==> src/rtl/pool_pkg.sv <==
// Shared definitions for the 2x2 pooling pipeline: default geometry, sample
// types and the pixel-position classifier used by the window generator.
package pool_pkg;

    localparam int unsigned PIX_W     = 4;
    localparam int unsigned N_DEFAULT = 180;
    localparam int unsigned CHANNELS  = 3;
    localparam int unsigned CHAN_W    = $clog2(CHANNELS);

    typedef logic [PIX_W-1:0] pix_t;

    typedef struct packed {
        pix_t tl;
        pix_t tr;
        pix_t bl;
        pix_t br;
    } win_t;

    // Role of an incoming pixel inside its 2x2 block
    typedef enum logic [1:0] {
        POS_EVEN_ROW  = 2'd0,  // top row: goes to the line buffer
        POS_ODD_LEFT  = 2'd1,  // bottom-left: parked in the hold register
        POS_ODD_RIGHT = 2'd2   // bottom-right: completes a window
    } pos_e;

    function automatic pos_e classify_pos(input logic row_odd, input logic col_odd);
        if (!row_odd) begin
            return POS_EVEN_ROW;
        end
        if (!col_odd) begin
            return POS_ODD_LEFT;
        end
        return POS_ODD_RIGHT;
    endfunction

endpackage

==> src/rtl/pool_line_buf.sv <==
// Single-row line buffer: one synchronous write port and two combinational
// read ports, used to recall the top row of each 2x2 block.
module pool_line_buf #(
    parameter int unsigned N     = 180,
    parameter int unsigned PIX_W = 4,
    parameter int unsigned AW    = $clog2(N)
) (
    input  logic             clk,
    input  logic             we_i,
    input  logic [AW-1:0]    waddr_i,
    input  logic [PIX_W-1:0] wdata_i,
    input  logic [AW-1:0]    raddr_a_i,
    input  logic [AW-1:0]    raddr_b_i,
    output logic [PIX_W-1:0] rdata_a_o,
    output logic [PIX_W-1:0] rdata_b_o
);

    logic [PIX_W-1:0] mem_q [N];

    // Store the even-row sample; contents are never cleared
    always_ff @(posedge clk) begin
        if (we_i) begin
            mem_q[waddr_i] <= wdata_i;
        end
    end

    assign rdata_a_o = mem_q[raddr_a_i];
    assign rdata_b_o = mem_q[raddr_b_i];

endmodule

==> src/rtl/pool_window_gen.sv <==
// Assembles non-overlapping 2x2 windows from a raster-ordered, channel-planar
// pixel stream and presents them on a valid/ready output register.
module pool_window_gen #(
    parameter int unsigned N        = pool_pkg::N_DEFAULT,
    parameter int unsigned PIX_W    = pool_pkg::PIX_W,
    parameter int unsigned CHANNELS = pool_pkg::CHANNELS
) (
    input  logic             clk,
    input  logic             rst_n,
    input  logic [PIX_W-1:0] pix_in,
    input  logic             pix_valid,
    output logic             pix_ready,
    output logic [PIX_W-1:0] win_in1,
    output logic [PIX_W-1:0] win_in2,
    output logic [PIX_W-1:0] win_in3,
    output logic [PIX_W-1:0] win_in4,
    output logic [1:0]       win_chan,
    output logic             win_last,
    output logic             win_valid,
    input  logic             win_ready
);

    import pool_pkg::*;

    localparam int unsigned AW = $clog2(N);

    logic [AW-1:0]    col_q, col_d;
    logic [AW-1:0]    row_q, row_d;
    logic [1:0]       chan_q, chan_d;
    logic [PIX_W-1:0] hold_q;
    logic [PIX_W-1:0] win_tl_q, win_tr_q, win_bl_q, win_br_q;
    logic [1:0]       win_chan_q;
    logic             win_last_q;
    logic             win_valid_q;

    logic             accept;
    logic             col_last, row_last, chan_last;
    pos_e             pos;
    logic             lb_we;
    logic             produce;
    logic [PIX_W-1:0] lb_left, lb_right;

    assign pix_ready = !win_valid_q || win_ready;
    assign accept    = pix_valid && pix_ready;

    assign col_last  = (col_q == AW'(N - 1));
    assign row_last  = (row_q == AW'(N - 1));
    assign chan_last = (chan_q == 2'(CHANNELS - 1));

    assign pos     = classify_pos(row_q[0], col_q[0]);
    assign lb_we   = accept && (pos == POS_EVEN_ROW);
    assign produce = accept && (pos == POS_ODD_RIGHT);

    pool_line_buf #(
        .N     (N),
        .PIX_W (PIX_W),
        .AW    (AW)
    ) u_line_buf (
        .clk       (clk),
        .we_i      (lb_we),
        .waddr_i   (col_q),
        .wdata_i   (pix_in),
        .raddr_a_i (col_q - 1'b1),
        .raddr_b_i (col_q),
        .rdata_a_o (lb_left),
        .rdata_b_o (lb_right)
    );

    // Raster position (col, row, plane) advance on each accepted pixel
    always_comb begin
        col_d  = col_q;
        row_d  = row_q;
        chan_d = chan_q;
        if (accept) begin
            if (col_last) begin
                col_d = '0;
                if (row_last) begin
                    row_d  = '0;
                    chan_d = chan_last ? '0 : chan_q + 2'd1;
                end else begin
                    row_d = row_q + 1'b1;
                end
            end else begin
                col_d = col_q + 1'b1;
            end
        end
    end

    // Position counters, bottom-left hold and output window register
    always_ff @(posedge clk) begin
        if (!rst_n) begin
            col_q       <= '0;
            row_q       <= '0;
            chan_q      <= '0;
            hold_q      <= '0;
            win_tl_q    <= '0;
            win_tr_q    <= '0;
            win_bl_q    <= '0;
            win_br_q    <= '0;
            win_chan_q  <= '0;
            win_last_q  <= 1'b0;
            win_valid_q <= 1'b0;
        end else begin
            col_q  <= col_d;
            row_q  <= row_d;
            chan_q <= chan_d;
            if (accept && (pos == POS_ODD_LEFT)) begin
                hold_q <= pix_in;
            end
            // A new window may replace one being consumed this same cycle
            if (produce) begin
                win_tl_q    <= lb_left;
                win_tr_q    <= lb_right;
                win_bl_q    <= hold_q;
                win_br_q    <= pix_in;
                win_chan_q  <= chan_q;
                win_last_q  <= chan_last && row_last && col_last;
                win_valid_q <= 1'b1;
            end else if (win_ready) begin
                win_valid_q <= 1'b0;
            end
        end
    end

    assign win_in1   = win_tl_q;
    assign win_in2   = win_tr_q;
    assign win_in3   = win_bl_q;
    assign win_in4   = win_br_q;
    assign win_chan  = win_chan_q;
    assign win_last  = win_last_q;
    assign win_valid = win_valid_q;

endmodule

==> config.mk <==
export PLATFORM = ihp-sg13g2
export DESIGN_NAME = pool_window_gen
export DESIGN_NICKNAME = d
export VERILOG_FILES = /design/src/rtl/pool_pkg.sv /design/src/rtl/pool_line_buf.sv /design/src/rtl/pool_window_gen.sv
export SDC_FILE = /design/constraint.sdc
export NUM_CORES = 1
export LEC_CHECK = 0
export BUFFER_PORTS_ARGS = -buffer_cell sg13g2_buf_2
export CAP_MARGIN = 20
export CORE_ASPECT_RATIO = 1.5
export CORE_MARGIN = 24
export CORE_UTILIZATION = 60
export CTS_CLUSTER_DIAMETER = 100
export CTS_CLUSTER_SIZE = 6
export DETAILED_ROUTE_END_ITERATION = 10
export GPL_TIMING_DRIVEN = 0
export PLACE_DENSITY = 0.81
export SLEW_MARGIN = 20
export SYNTH_ARGS = -nofsm -noshare
export SYNTH_HDL_FRONTEND = slang
export SYNTH_SLANG_ARGS = --single-unit
export TNS_END_PERCENT = 1
==> constraint.sdc <==
create_clock -name clk -period 3.8 [get_ports clk]
set_input_delay 0.38 -clock clk [delete_from_list [all_inputs] [get_ports clk]]
set_output_delay 0.38 -clock clk [all_outputs]
set_load 0.02 [all_outputs]
==> results.py, run 1 <==
metrics = {
    "timing": {
        "post-route-worst-setup-slack_ns": -0.206,
        "hold_violations": 0,
        "slew_headroom_pct": 66.0,
        "finClkSkew_ns": 0.0169,
        "hold_slack_ns": 0.274,
        "max_slew.worst_pin.slew_ns": 0.854,
        "drv_fanout": 1,
        "setup_viol": 59,
        "slew_violations": 0,
        "period_share_pct": 105,
        "fin_crit_ns": 4.01,
        "rsz0062_at_grt": "no",
        "max_freq_mhz": 250,
        "fin_tns_setup_ns": -3.62,
    },
    "worst_hold_path": {
        "hold_path.class": "in2reg",
        "hold_end": "win_valid",
        "hp-start": "win_ready",
        "holdPathStages": 4,
    },
    "critical_path": {
        "r2r_slack_ns": -0.21,
        "critPathTopFamily": "buffers and inverters",
        "r2r-end": "u_line_buf.mem_q[92][2]",
        "max_stage_delay_ns": 0.36,
        "worstPathArrival_ns": 4.29,
        "reg2regPathDepth": 16,
        "worst-path-buf-inv": 14,
        "path_cells": "buf_4, buf_8, buf_1, buf_8, buf_2, buf_8, buf_1, buf_2, buf_2, buf_4, buf_1, buf_2, buf_1, nand4_1, buf_1, mux2_1",
        "worstSetupPathType": "reg2reg",
        "reg2reg_from": "col_q[2]",
        "required_ns": 4.08,
        "setup.worst_path.start": "col_q[2]",
        "cpMostUsedCell": "buf_1",
        "end_kind": "register",
        "cp_max_fo": 8,
        "cpMaxStageDelayCell": "buf_1",
        "worstSetupStartpointType": "register",
    },
    "detailed_routing": {
        "ant_nets": 0,
        "wl_per_cell_um": 62.1,
        "wl_metal3_um": 99100,
        "routed-via-count": 38100,
        "drc": 0,
        "drtIter0Drc": 6448,
        "top_layer": "Metal5",
        "wirelength_metal2_um": 107000,
        "avgViaCountPerCell": 8.27,
        "dr.pass1.iters": 6,
        "drt_wl_total_um": 286000,
        "wl_metal4_um": 67700,
    },
    "synthesis": {
        "ys_ff_latch": 762,
        "ys_warn_count": 1,
        "synth_area_sq_um": 77000,
        "seq_area_frac_synth_pct": 48.5,
        "syn_inst": 3378,
        "avgSynthCellArea_sq_um": 22.8,
        "synth.distinct_cells": 37,
    },
    "pwr": {
        "ir_drop_mv": 4.69,
        "clock_power_share_pct": 41.8,
        "power.switching_mw": 4.52,
        "sw_frac_of_total_pct": 19.4,
        "power_mw": 23.3,
        "p_leak_nw": 2870,
        "internal_power_mw": 18.7,
        "comb_power_share_pct": 10.5,
        "powerDensity_nw_per_um2": 251,
        "seqPwrFrac_pct": 47.7,
    },
    "clock_tree": {
        "cts_made_buffers": 176,
        "clockBufferDepth": 4,
        "worstSkewPairLatency_ns": 0.41,
        "post-cts-setup-buffers": 0,
        "ctsHtreeMaxLevel": 5,
        "hold_buffers": 0,
        "clock_sinks": 762,
        "path_clk_slew_ns": 0.03,
        "cts_tree": "built",
        "cts-root-buf": "buf_16",
    },
    "layout": {
        "fin_cells": 4602,
        "stdcell_area_sq_um": 92800,
        "final_common_cell": "mux2_1",
        "diodes": 0,
        "nFillCells": 4950,
        "drive_above_1_share_pct": 10.8,
        "final_util_pct": 73.1,
        "area_delta_synth_final_pct": 20.5,
        "layout.nets": 4611,
        "most-common-layout-cells": "mux2_1 (843), dfrbpq_1 (762), tiehi (762), buf_1 (372), mux4_1 (260)",
    },
    "global_routing": {
        "gr-total-overflow": 0,
        "grt_pass1_wl_um": 369000,
        "first_global_vias": 34100,
        "grt_antenna_before_repair": 0,
        "grt_max_degree": 17,
        "grt_use_total_pct": 21.8,
    },
    "outcome": {
        "status": "complete, but fails checks",
        "failed_checks": "max-fanout violations, negative setup slack",
    },
    "floorplanning": {
        "ioPinCount": 29,
        "core_area_sq_um": 127000,
        "tapCellCount": 0,
        "start_util_pct": 60.6,
        "rows": 115,
        "die_y_um": 487,
        "dieArea_sq_um": 166000,
        "die_x_um": 341,
    },
    "placed_design": {
        "pre_cts_ws_ns": -1.13,
        "place.gp.congestion": 0.707,
        "placed_area_sq_um": 84700,
        "place_hpwl_um": 221000,
        "io_buffers": 23,
        "place_inst": 4425,
    },
    "flow_run": {
        "drv_cap": 0,
    },
}
==> sequential cells by signal, indices dropped and copies added (netlist names) <==
signal and cells:
win_chan 2, win_in4 4, u_line_buf.mem_q 720, col_q 8
win_in3 4, win_in1 4, hold_q 4, win_valid 1
win_in2 4, row_q 8, win_last 1, chan_q 2
==> layer usage <==
metal,track usage (%),vias to the layer above
Metal1,-,15000
Metal2,46.4,17500
Metal3,28.0,4388
Metal4,14.0,1130
Metal5,1.92,-
==> power by group through the flow <==
| stage | sequential (mW) | combinational [mW] | clock, mW |
|---|---|---|---|
| floorplan | 11.1 | 1.32 | 0 |
| global placement | 11.2 | 2.03 | 0 |
| detailed placement | 11.2 | 2.27 | 0 |
| CTS | 11.1 | 2.27 | 9.60 |
| global route | 11.1 | 2.39 | 9.94 |
| finish | 11.1 | 2.45 | 9.73 |
==> repair_timing <==
item / in CTS / in global routing
hold endpoints to repair: 0 / 0
setup endpoints to repair: 232 / 32
pin swaps: 0 / 0
resized for setup: 45 / 13
==> worst min-delay path, stage by stage <==
cell,delay [ns]
buf_2,0.05
nand2b_1,0.06
buf_2,0.08
a21oi_1,0.06
==> area by class of cell <==
cell class	instances	area, sq um	area share, %
Buffer	377	4140	4.46
Clock buffer	177	8030	8.65
Inverter	15	81.6	0.0880
Multi-Input combinational cell	2223	35500	38.2
Sequential cell	762	37300	40.2
Tie cell	762	5530	5.96
Timing Repair Buffer	286	2240	2.41
==> worst max path at each step <==
stage	slack (ns)	end	cells past startpoint
finish	-0.21	u_line_buf.mem_q[92][2]	16
global route	0.006	u_line_buf.mem_q[92][3]	16
CTS	0.01	win_in1[0]	17
detailed placement	-1.13	win_in1[2]	18
global placement	1.36	u_line_buf.mem_q[7][0]	11
floorplan	2.15	u_line_buf.mem_q[133][0]	11
==> synth_stat cells <==
cell type | n | area share [%]
nor4_1 | 16 | 0.23
nor2b_1 | 18 | 0.21
a221oi_1 | 43 | 0.81
buf_16 | 1 | 0.059
nand2_1 | 185 | 1.7
nand4_1 | 21 | 0.30
mux4_1 | 260 | 13
buf_8 | 37 | 1.1
dfrbpq_1 | 762 | 48
a22oi_1 | 87 | 1.2
and2_1 | 44 | 0.52
or4_1 | 1 | 0.019
inv_1 | 15 | 0.11
or2_1 | 14 | 0.16
buf_4 | 81 | 1.5
nand3b_1 | 9 | 0.15
buf_1 | 160 | 1.5
buf_2 | 98 | 1.2
xor2_1 | 8 | 0.15
nand2_2 | 19 | 0.27
nand3_1 | 45 | 0.53
tiehi | 1 | 0.0094
o21ai_1 | 129 | 1.5
nor3_2 | 1 | 0.021
nand2b_2 | 1 | 0.019
or3_1 | 4 | 0.066
nor2_2 | 3 | 0.042
and4_1 | 5 | 0.094
a21oi_1 | 133 | 1.6
nand2b_1 | 72 | 0.85
and3_1 | 4 | 0.066
mux2_1 | 843 | 20
nor4_2 | 2 | 0.057
nor3_1 | 28 | 0.33
nor2_1 | 200 | 1.9
a21o_1 | 11 | 0.18
xnor2_1 | 17 | 0.32
==> logic make-up after synthesis <==
group	count (synthesis)	share of synthesized area [%]
compound gates	403	5.30
simple gates	692	7.55
other cells	1	0.00942
flops	762	48.5
xor+xnor	25	0.471
buf+inv	392	5.49
mux	1103	32.7
(Power assumes the default switching activity.)
==> inputs of run 2 (changes only) <==
--- a/config.mk
+++ b/config.mk
@@ -6,7 +6,6 @@
 export NUM_CORES = 1
 export LEC_CHECK = 0
 export BUFFER_PORTS_ARGS = -buffer_cell sg13g2_buf_2
-export CAP_MARGIN = 20
 export CORE_ASPECT_RATIO = 1.5
 export CORE_MARGIN = 24
 export CORE_UTILIZATION = 60
@@ -18,5 +17,6 @@
 export SLEW_MARGIN = 20
 export SYNTH_ARGS = -nofsm -noshare
 export SYNTH_HDL_FRONTEND = slang
+export SYNTH_HIERARCHICAL = 1
 export SYNTH_SLANG_ARGS = --single-unit
 export TNS_END_PERCENT = 1
==> constraint.sdc (replaced) <==
create_clock -name clk -period 3.8 [get_ports clk]
set_input_delay 0.38 -clock clk [delete_from_list [all_inputs] [get_ports clk]]
set_output_delay 0.38 -clock clk [all_outputs]
set_load 0.005 [all_outputs]
==> run 2 against run 1 <==
  * The run ends with max-fanout violations unresolved
  * Register-to-register slack better by 0.24 ns
  * Sequential share of layout area is 0.33 points lower
  * Design area is 0.83% higher
  * Sequential power hardly changed
  * Maximum frequency is 6.3% higher
  * Clock power hardly changed
  * Via count is 10% lower
  * Die area is 1.1% higher
  * First-iteration DRC count is 24% lower
  * Largest power group unchanged
==> results.py, run 2 <==
metrics = {
    "outcome": {
        "status": "complete, but fails checks",
        "failed_checks": "max-fanout violations",
    },
    "critical_path": {
        "max_stage_delay_ns": 0.49,
        "worstPathArrival_ns": 4.04,
        "path_cells": "buf_8, buf_16, buf_16, buf_1, buf_8, buf_2, buf_8, buf_1, a21oi_1, o21ai_1, o21ai_1, a21oi_1, or3_1, nand3_1, a21oi_1",
        "cp_max_fo": 8,
        "worstSetupStartpointType": "register",
        "required_ns": 4.07,
        "end_kind": "register",
        "worstSetupPathType": "reg2reg",
        "cpMaxStageDelayCell": "buf_1",
    },
    "layout": {
        "largest_reg_flops": 720,
        "area_delta_synth_final_pct": 20.0,
        "fin_cells": 4287,
        "largest_register": "u_line_buf/mem_q",
        "drive_above_1_share_pct": 14.1,
        "diodes": 0,
        "layout.nets": 4296,
        "top_regs": "u_line_buf/mem_q: 720 flops, col_q: 8 flops, row_q: 8 flops",
        "most-common-layout-cells": "dfrbpq_1 (762), tiehi (762), mux2_1 (755), mux4_1 (370), buf_1 (327)",
    },
    "clock_tree": {
        "cts_made_buffers": 176,
        "worstSkewPairLatency_ns": 0.40,
        "cts_tree": "built",
        "cts-root-buf": "buf_16",
        "clockBufferDepth": 4,
        "ctsHtreeMaxLevel": 5,
        "path_clk_slew_ns": 0.02,
        "clock_sinks": 762,
        "hold_buffers": 0,
    },
    "global_routing": {
        "grt_use_total_pct": 19.5,
        "grt_max_degree": 17,
        "gr-total-overflow": 0,
        "grt_pass1_wl_um": 336000,
        "first_global_vias": 31600,
        "grt_antenna_before_repair": 1,
    },
    "timing": {
        "rsz0062_at_grt": "yes",
        "period_share_pct": 99.2,
        "slew_headroom_pct": 65.0,
        "fin_tns_setup_ns": 0,
        "finClkSkew_ns": 0.0121,
        "fin_crit_ns": 3.77,
        "max_slew.worst_pin.slew_ns": 0.876,
        "max_freq_mhz": 265,
        "setup_viol": 0,
        "hold_violations": 0,
        "drv_fanout": 1,
        "slew_violations": 0,
        "hold_slack_ns": 0.173,
    },
    "floorplanning": {
        "ioPinCount": 29,
        "start_util_pct": 60.5,
        "die_x_um": 342,
        "dieArea_sq_um": 168000,
        "core_area_sq_um": 129000,
        "tapCellCount": 0,
        "die_y_um": 490,
        "rows": 116,
    },
    "synthesis": {
        "netlist_top_cells_area": "dfrbpq_1 (48%), mux4_1 (18%), mux2_1 (18%)",
        "synth_commonest_cells": "dfrbpq_1 (762), mux2_1 (755), mux4_1 (370)",
        "synth_area_sq_um": 78000,
        "yosysMostFrequentCell": "dfrbpq_1",
        "syn_inst": 3086,
        "synth_top_area_share_pct": 47.9,
        "seq_area_frac_synth_pct": 47.9,
        "ys_ff_latch": 762,
        "yosys.area.top_type": "dfrbpq_1",
        "ys_warn_count": 4,
        "avgSynthCellArea_sq_um": 25.3,
        "synth.distinct_cells": 40,
        "synth_flop_cell": "dfrbpq_1",
    },
    "detailed_routing": {
        "avgViaCountPerCell": 7.98,
        "drtIter0Drc": 4897,
        "drc": 0,
        "drt_wl_total_um": 255000,
        "wl_per_cell_um": 59.5,
        "dr.pass1.iters": 5,
        "ant_nets": 0,
        "routed-via-count": 34200,
    },
    "placed_design": {
        "place.gp.congestion": 0.645,
        "place_hpwl_um": 201000,
        "io_buffers": 28,
        "place_inst": 4110,
    },
    "worst_hold_path": {
        "hold_path.class": "in2reg",
    },
    "flow_run": {
        "drv_cap": 0,
    },
    "pwr": {
        "ir_drop_mv": 6.27,
        "clock_power_share_pct": 41.6,
        "powerDensity_nw_per_um2": 249,
        "internal_power_mw": 19.0,
        "p_leak_nw": 2960,
        "sw_frac_of_total_pct": 18.8,
        "power_mw": 23.3,
        "seqPwrFrac_pct": 47.2,
        "power.switching_mw": 4.39,
        "comb_power_share_pct": 11.3,
    },
}
[run 2: cell count changes in the layout (fill, tap and decap cells not counted), moves of 22 or more]
cell,change
mux2_1,-88
buf_8,+38
nand2_2,+22
mux4_1,+110
nand2_1,-76
nor2_1,-130
a21oi_1,-61
a22oi_1,-45
buf_1,-45
buf_4,-28
o21ai_1,-66
nor2_2,+119
buf_2,-56
[run 2: layer usage]
metal | wire length [um] | track usage, %
Metal5 | 2660 | 0.0877
Metal2 | 108000 | 45.9
Metal4 | 49500 | 8.50
Metal3 | 95300 | 26.3
[run 2: cell families after synthesis]
| group | count (synthesis) | synth area share (%) |
|---|---|---|
| flops | 762 | 47.9 |
| compound gates | 215 | 2.85 |
| simple gates | 624 | 7.44 |
| mux | 1125 | 35.6 |
| other cells | 2 | 0.0186 |
| buf+inv | 335 | 5.77 |
| xor+xnor | 23 | 0.428 |
[run 2: worst max-delay path, delay by kind of cell, from the launching register on]
family | cells | cell delay, ns
buffers and inverters | 8 | 1.94
DFF | 1 | 0.24
AOI/OAI and AO/OA | 5 | 1.14
and+or+nand+nor | 2 | 0.28
[run 2: worst paths after layout]
kind	start	endpoint	slack (ns)	cells past startpoint
setup / recovery	col_q[2]	win_in2[1]	0.03	15
setup reg to reg	col_q[2]	win_in2[1]	0.03	15
hold / removal	pix_in[1]	win_in4[1]	0.17	3
hold reg to reg	win_in4[1]	win_in4[1]	0.29	2
[run 2: final cells by class]
class                           count  area [sq um]
Timing Repair Buffer              264          2060
Fill cell                        4976         35400
Sequential cell                   762         37300
Tie cell                          762          5530
Inverter                           17          99.8
Clock buffer                      177          8030
Buffer                            318          4400
Multi-Input combinational cell   1987         36200
[run 2: through the flow]
| stage | utilization [%] | setup WS [ns] | instance area (sq um) |
|---|---|---|---|
| final | 72.6 | 0.0318 | 93600 |
| after global routing | 72.6 | -0.00967 | 93600 |
| after CTS | 72.5 | 0.0410 | 93600 |
| after detailed placement | 66.3 | -0.716 | 85500 |
| after global placement | 64.9 | 0.829 | 83800 |
| after floorplan | - | 1.96 | 83500 |
[run 2: repair_timing]
item	in CTS	in global routing
setup buffers	0	0
pin swaps	0	1
gates resized for setup	26	18
endpoints found under the setup margin	8	7
[run 2: power groups by stage]
stage          logic, mW  registers [mW]  clock network [mW]
4_1_cts             2.52            11.0                9.60
2_1_floorplan       1.58            11.1                   0
3_5_place_dp        2.53            11.1                   0
5_1_grt             2.65            11.0                9.94
3_3_place_gp        2.29            11.1                   0
6_report            2.63            11.0                9.71
==> inputs of run 3 (changes only) <==
--- a/config.mk
+++ b/config.mk
@@ -10,9 +10,7 @@
 export CORE_MARGIN = 24
 export CORE_UTILIZATION = 60
 export CTS_CLUSTER_DIAMETER = 100
-export CTS_CLUSTER_SIZE = 6
 export DETAILED_ROUTE_END_ITERATION = 10
-export GPL_TIMING_DRIVEN = 0
 export PLACE_DENSITY = 0.81
 export SLEW_MARGIN = 20
 export SYNTH_ARGS = -nofsm -noshare
==> run 3 against run 2 <==
  * The flow still finishes with violations (max-fanout violations)
  * Total power shrank 16%
  * Sequential cell count is the same
  * Sequential share of layout area grew 2.8 points
  * Die area is the same
  * Utilization shrank 4.8 points
  * Critical path type unchanged
  * Via count shrank 13%
  * Clock skew grew 0.0014 ns
  * Maximum frequency grew 26%
  * Setup slack gained 0.78 ns
==> results.py, run 3 (synthesized netlist as in run 2, its figures left out) <==
metrics = {
    "floorplanning": {
        "die_x_um": 342,
        "core_area_sq_um": 129000,
        "dieArea_sq_um": 168000,
        "start_util_pct": 60.5,
        "tapCellCount": 0,
        "ioPinCount": 29,
        "die_y_um": 490,
        "rows": 116,
    },
    "worst_hold_path": {
        "hold_path.class": "in2reg",
        "hold_end": "row_q[4]",
        "hp-start": "rst_n",
        "holdPathStages": 3,
    },
    "critical_path": {
        "worstSetupStartpointType": "register",
        "cp_max_fo": 8,
        "reg2reg_from": "col_q[0]",
        "cpMostUsedCell": "buf_1",
        "worstSetupPathType": "reg2reg",
        "max_stage_delay_ns": 0.37,
        "path_cells": "nor2_1, xor2_1, buf_8, buf_1, buf_1, buf_1, mux4_1, mux4_1, a22oi_1, nand3_1, nand2_1, o21ai_1, nand3_1, a21oi_1",
        "r2r_slack_ns": 0.82,
        "end_kind": "register",
        "required_ns": 4.02,
        "worstPathArrival_ns": 3.20,
        "r2r-end": "win_in1[3]",
        "cpMaxStageDelayCell": "xor2_1",
        "reg2regPathDepth": 14,
    },
    "outcome": {
        "status": "complete, but fails checks",
        "failed_checks": "max-fanout violations",
    },
    "clock_tree": {
        "cts-root-buf": "buf_16",
        "hold_buffers": 0,
        "path_clk_slew_ns": 0.03,
        "worstSkewPairLatency_ns": 0.35,
        "cts_tree": "built",
        "clock_sinks": 762,
        "cts_made_buffers": 113,
        "ctsResizeCount": 0,
        "clockBufferDepth": 3,
        "ctsHtreeMaxLevel": 4,
        "post-cts-setup-buffers": 0,
    },
    "layout": {
        "most-common-layout-cells": "dfrbpq_1 (762), tiehi (762), mux2_1 (755), mux4_1 (370), buf_1 (358)",
        "seq_area_sq_um": 37300,
        "multi_input_comb_area_sq_um": 36200,
        "largest_register": "u_line_buf/mem_q",
        "top_regs": "u_line_buf/mem_q: 720 flops, col_q: 8 flops, row_q: 8 flops",
        "layout.nets": 4064,
        "nFillCells": 5427,
        "diodes": 0,
        "area_delta_synth_final_pct": 12.1,
        "largest_reg_flops": 720,
        "drive_above_1_share_pct": 8.43,
    },
    "pwr": {
        "p_leak_nw": 3180,
        "ir_drop_mv": 8.60,
        "internal_power_mw": 16.3,
        "powerDensity_nw_per_um2": 224,
        "comb_power_share_pct": 9.6,
        "sw_frac_of_total_pct": 16.8,
        "seqPwrFrac_pct": 56.1,
        "power_mw": 19.6,
        "clock_power_share_pct": 34.3,
        "power.switching_mw": 3.30,
    },
    "timing": {
        "max_slew.worst_pin.slew_ns": 0.740,
        "drv_fanout": 1,
        "rsz0062_at_grt": "no",
        "fin_crit_ns": 2.98,
        "hold_violations": 0,
        "slew_headroom_pct": 70.5,
        "setup_viol": 0,
        "slew_violations": 0,
        "fin_tns_setup_ns": 0,
        "max_freq_mhz": 335,
        "period_share_pct": 78.5,
        "finClkSkew_ns": 0.0135,
    },
    "global_routing": {
        "grt_max_degree": 17,
        "first_global_vias": 29400,
        "grt_use_total_pct": 13.7,
        "grt_pass1_wl_um": 253000,
        "grt_antenna_before_repair": 0,
        "gr-total-overflow": 0,
    },
    "detailed_routing": {
        "drtIter0Drc": 2717,
        "routed-via-count": 29600,
        "drt_wl_total_um": 179000,
        "drc": 0,
        "avgViaCountPerCell": 7.31,
        "ant_nets": 0,
        "dr.pass1.iters": 6,
        "wl_per_cell_um": 44.0,
    },
    "placed_design": {
        "place_hpwl_um": 138000,
        "place.gp.congestion": 0.574,
        "io_buffers": 28,
    },
    "flow_run": {
        "drv_cap": 0,
    },
}
==> run 3: cell types whose count changed in the layout (fill, tap and decap cells not counted), sizes merged <==
cell and change:
dlygate4sd2 -1, buf -231
==> run 3: critical path: cells and delay by family, from the launching register on <==
family	cells	cell delay, ns
AO/OA/AOI/OAI	3	0.29
XOR/XNOR	1	0.37
buffers and inverters	4	1.00
flip-flops	1	0.24
multiplexers	2	0.55
AND/OR/NAND/NOR	4	0.38
==> run 3: layer usage <==
layer   up-vias  wire, um  track usage, %
Metal1    13700         -               -
Metal2    14000     87500            34.4
Metal3     1795     70400            19.4
Metal4      150     19300            2.47
Metal5        -      1420           0.171
==> run 3: stage by stage <==
stage	utilization (%)	setup WS [ns]	instance area, sq um	cells	hold slack, ns
global route	67.8	0.721	87400	4055	0.174
detailed placement	63.8	0.881	82300	3941	0.290
global placement	63.8	0.909	82300	3941	0.286
CTS	67.8	0.906	87400	4055	0.173
finish	67.8	0.816	87400	4055	0.253
floorplan	-	1.96	83500	3846	0.278
==> run 3: how the worst max path moves through the flow <==
| stage | from | endpoint |
|---|---|---|
| 3_5_place_dp | col_q[0] | win_in1[3] |
| 5_1_grt | col_q[0] | win_in1[3] |
| 3_3_place_gp | col_q[0] | win_in1[3] |
| 4_1_cts | col_q[0] | win_in1[3] |
| 2_1_floorplan | col_q[0] | win_in1[3] |
| 6_report | col_q[0] | win_in1[3] |
==> run 3: final cells by class <==
type | instances | share of cell area [%]
flip-flops and latches | 762 | 42.7
multi-input cells | 1987 | 41.4
tie cells | 762 | 6.33
clock buffers | 114 | 5.91
repair buffers | 413 | 3.59
inverters | 17 | 0.114
==> run 3: power by group through the flow <==
stage | Sequential, mW | Clock [mW] | Combinational [mW]
finish | 11.0 | 6.73 | 1.89
global route | 11.0 | 6.99 | 1.96
CTS | 11.0 | 6.70 | 1.84
detailed placement | 11.1 | 0 | 1.84
global placement | 11.1 | 0 | 1.83
floorplan | 11.1 | 0 | 1.58
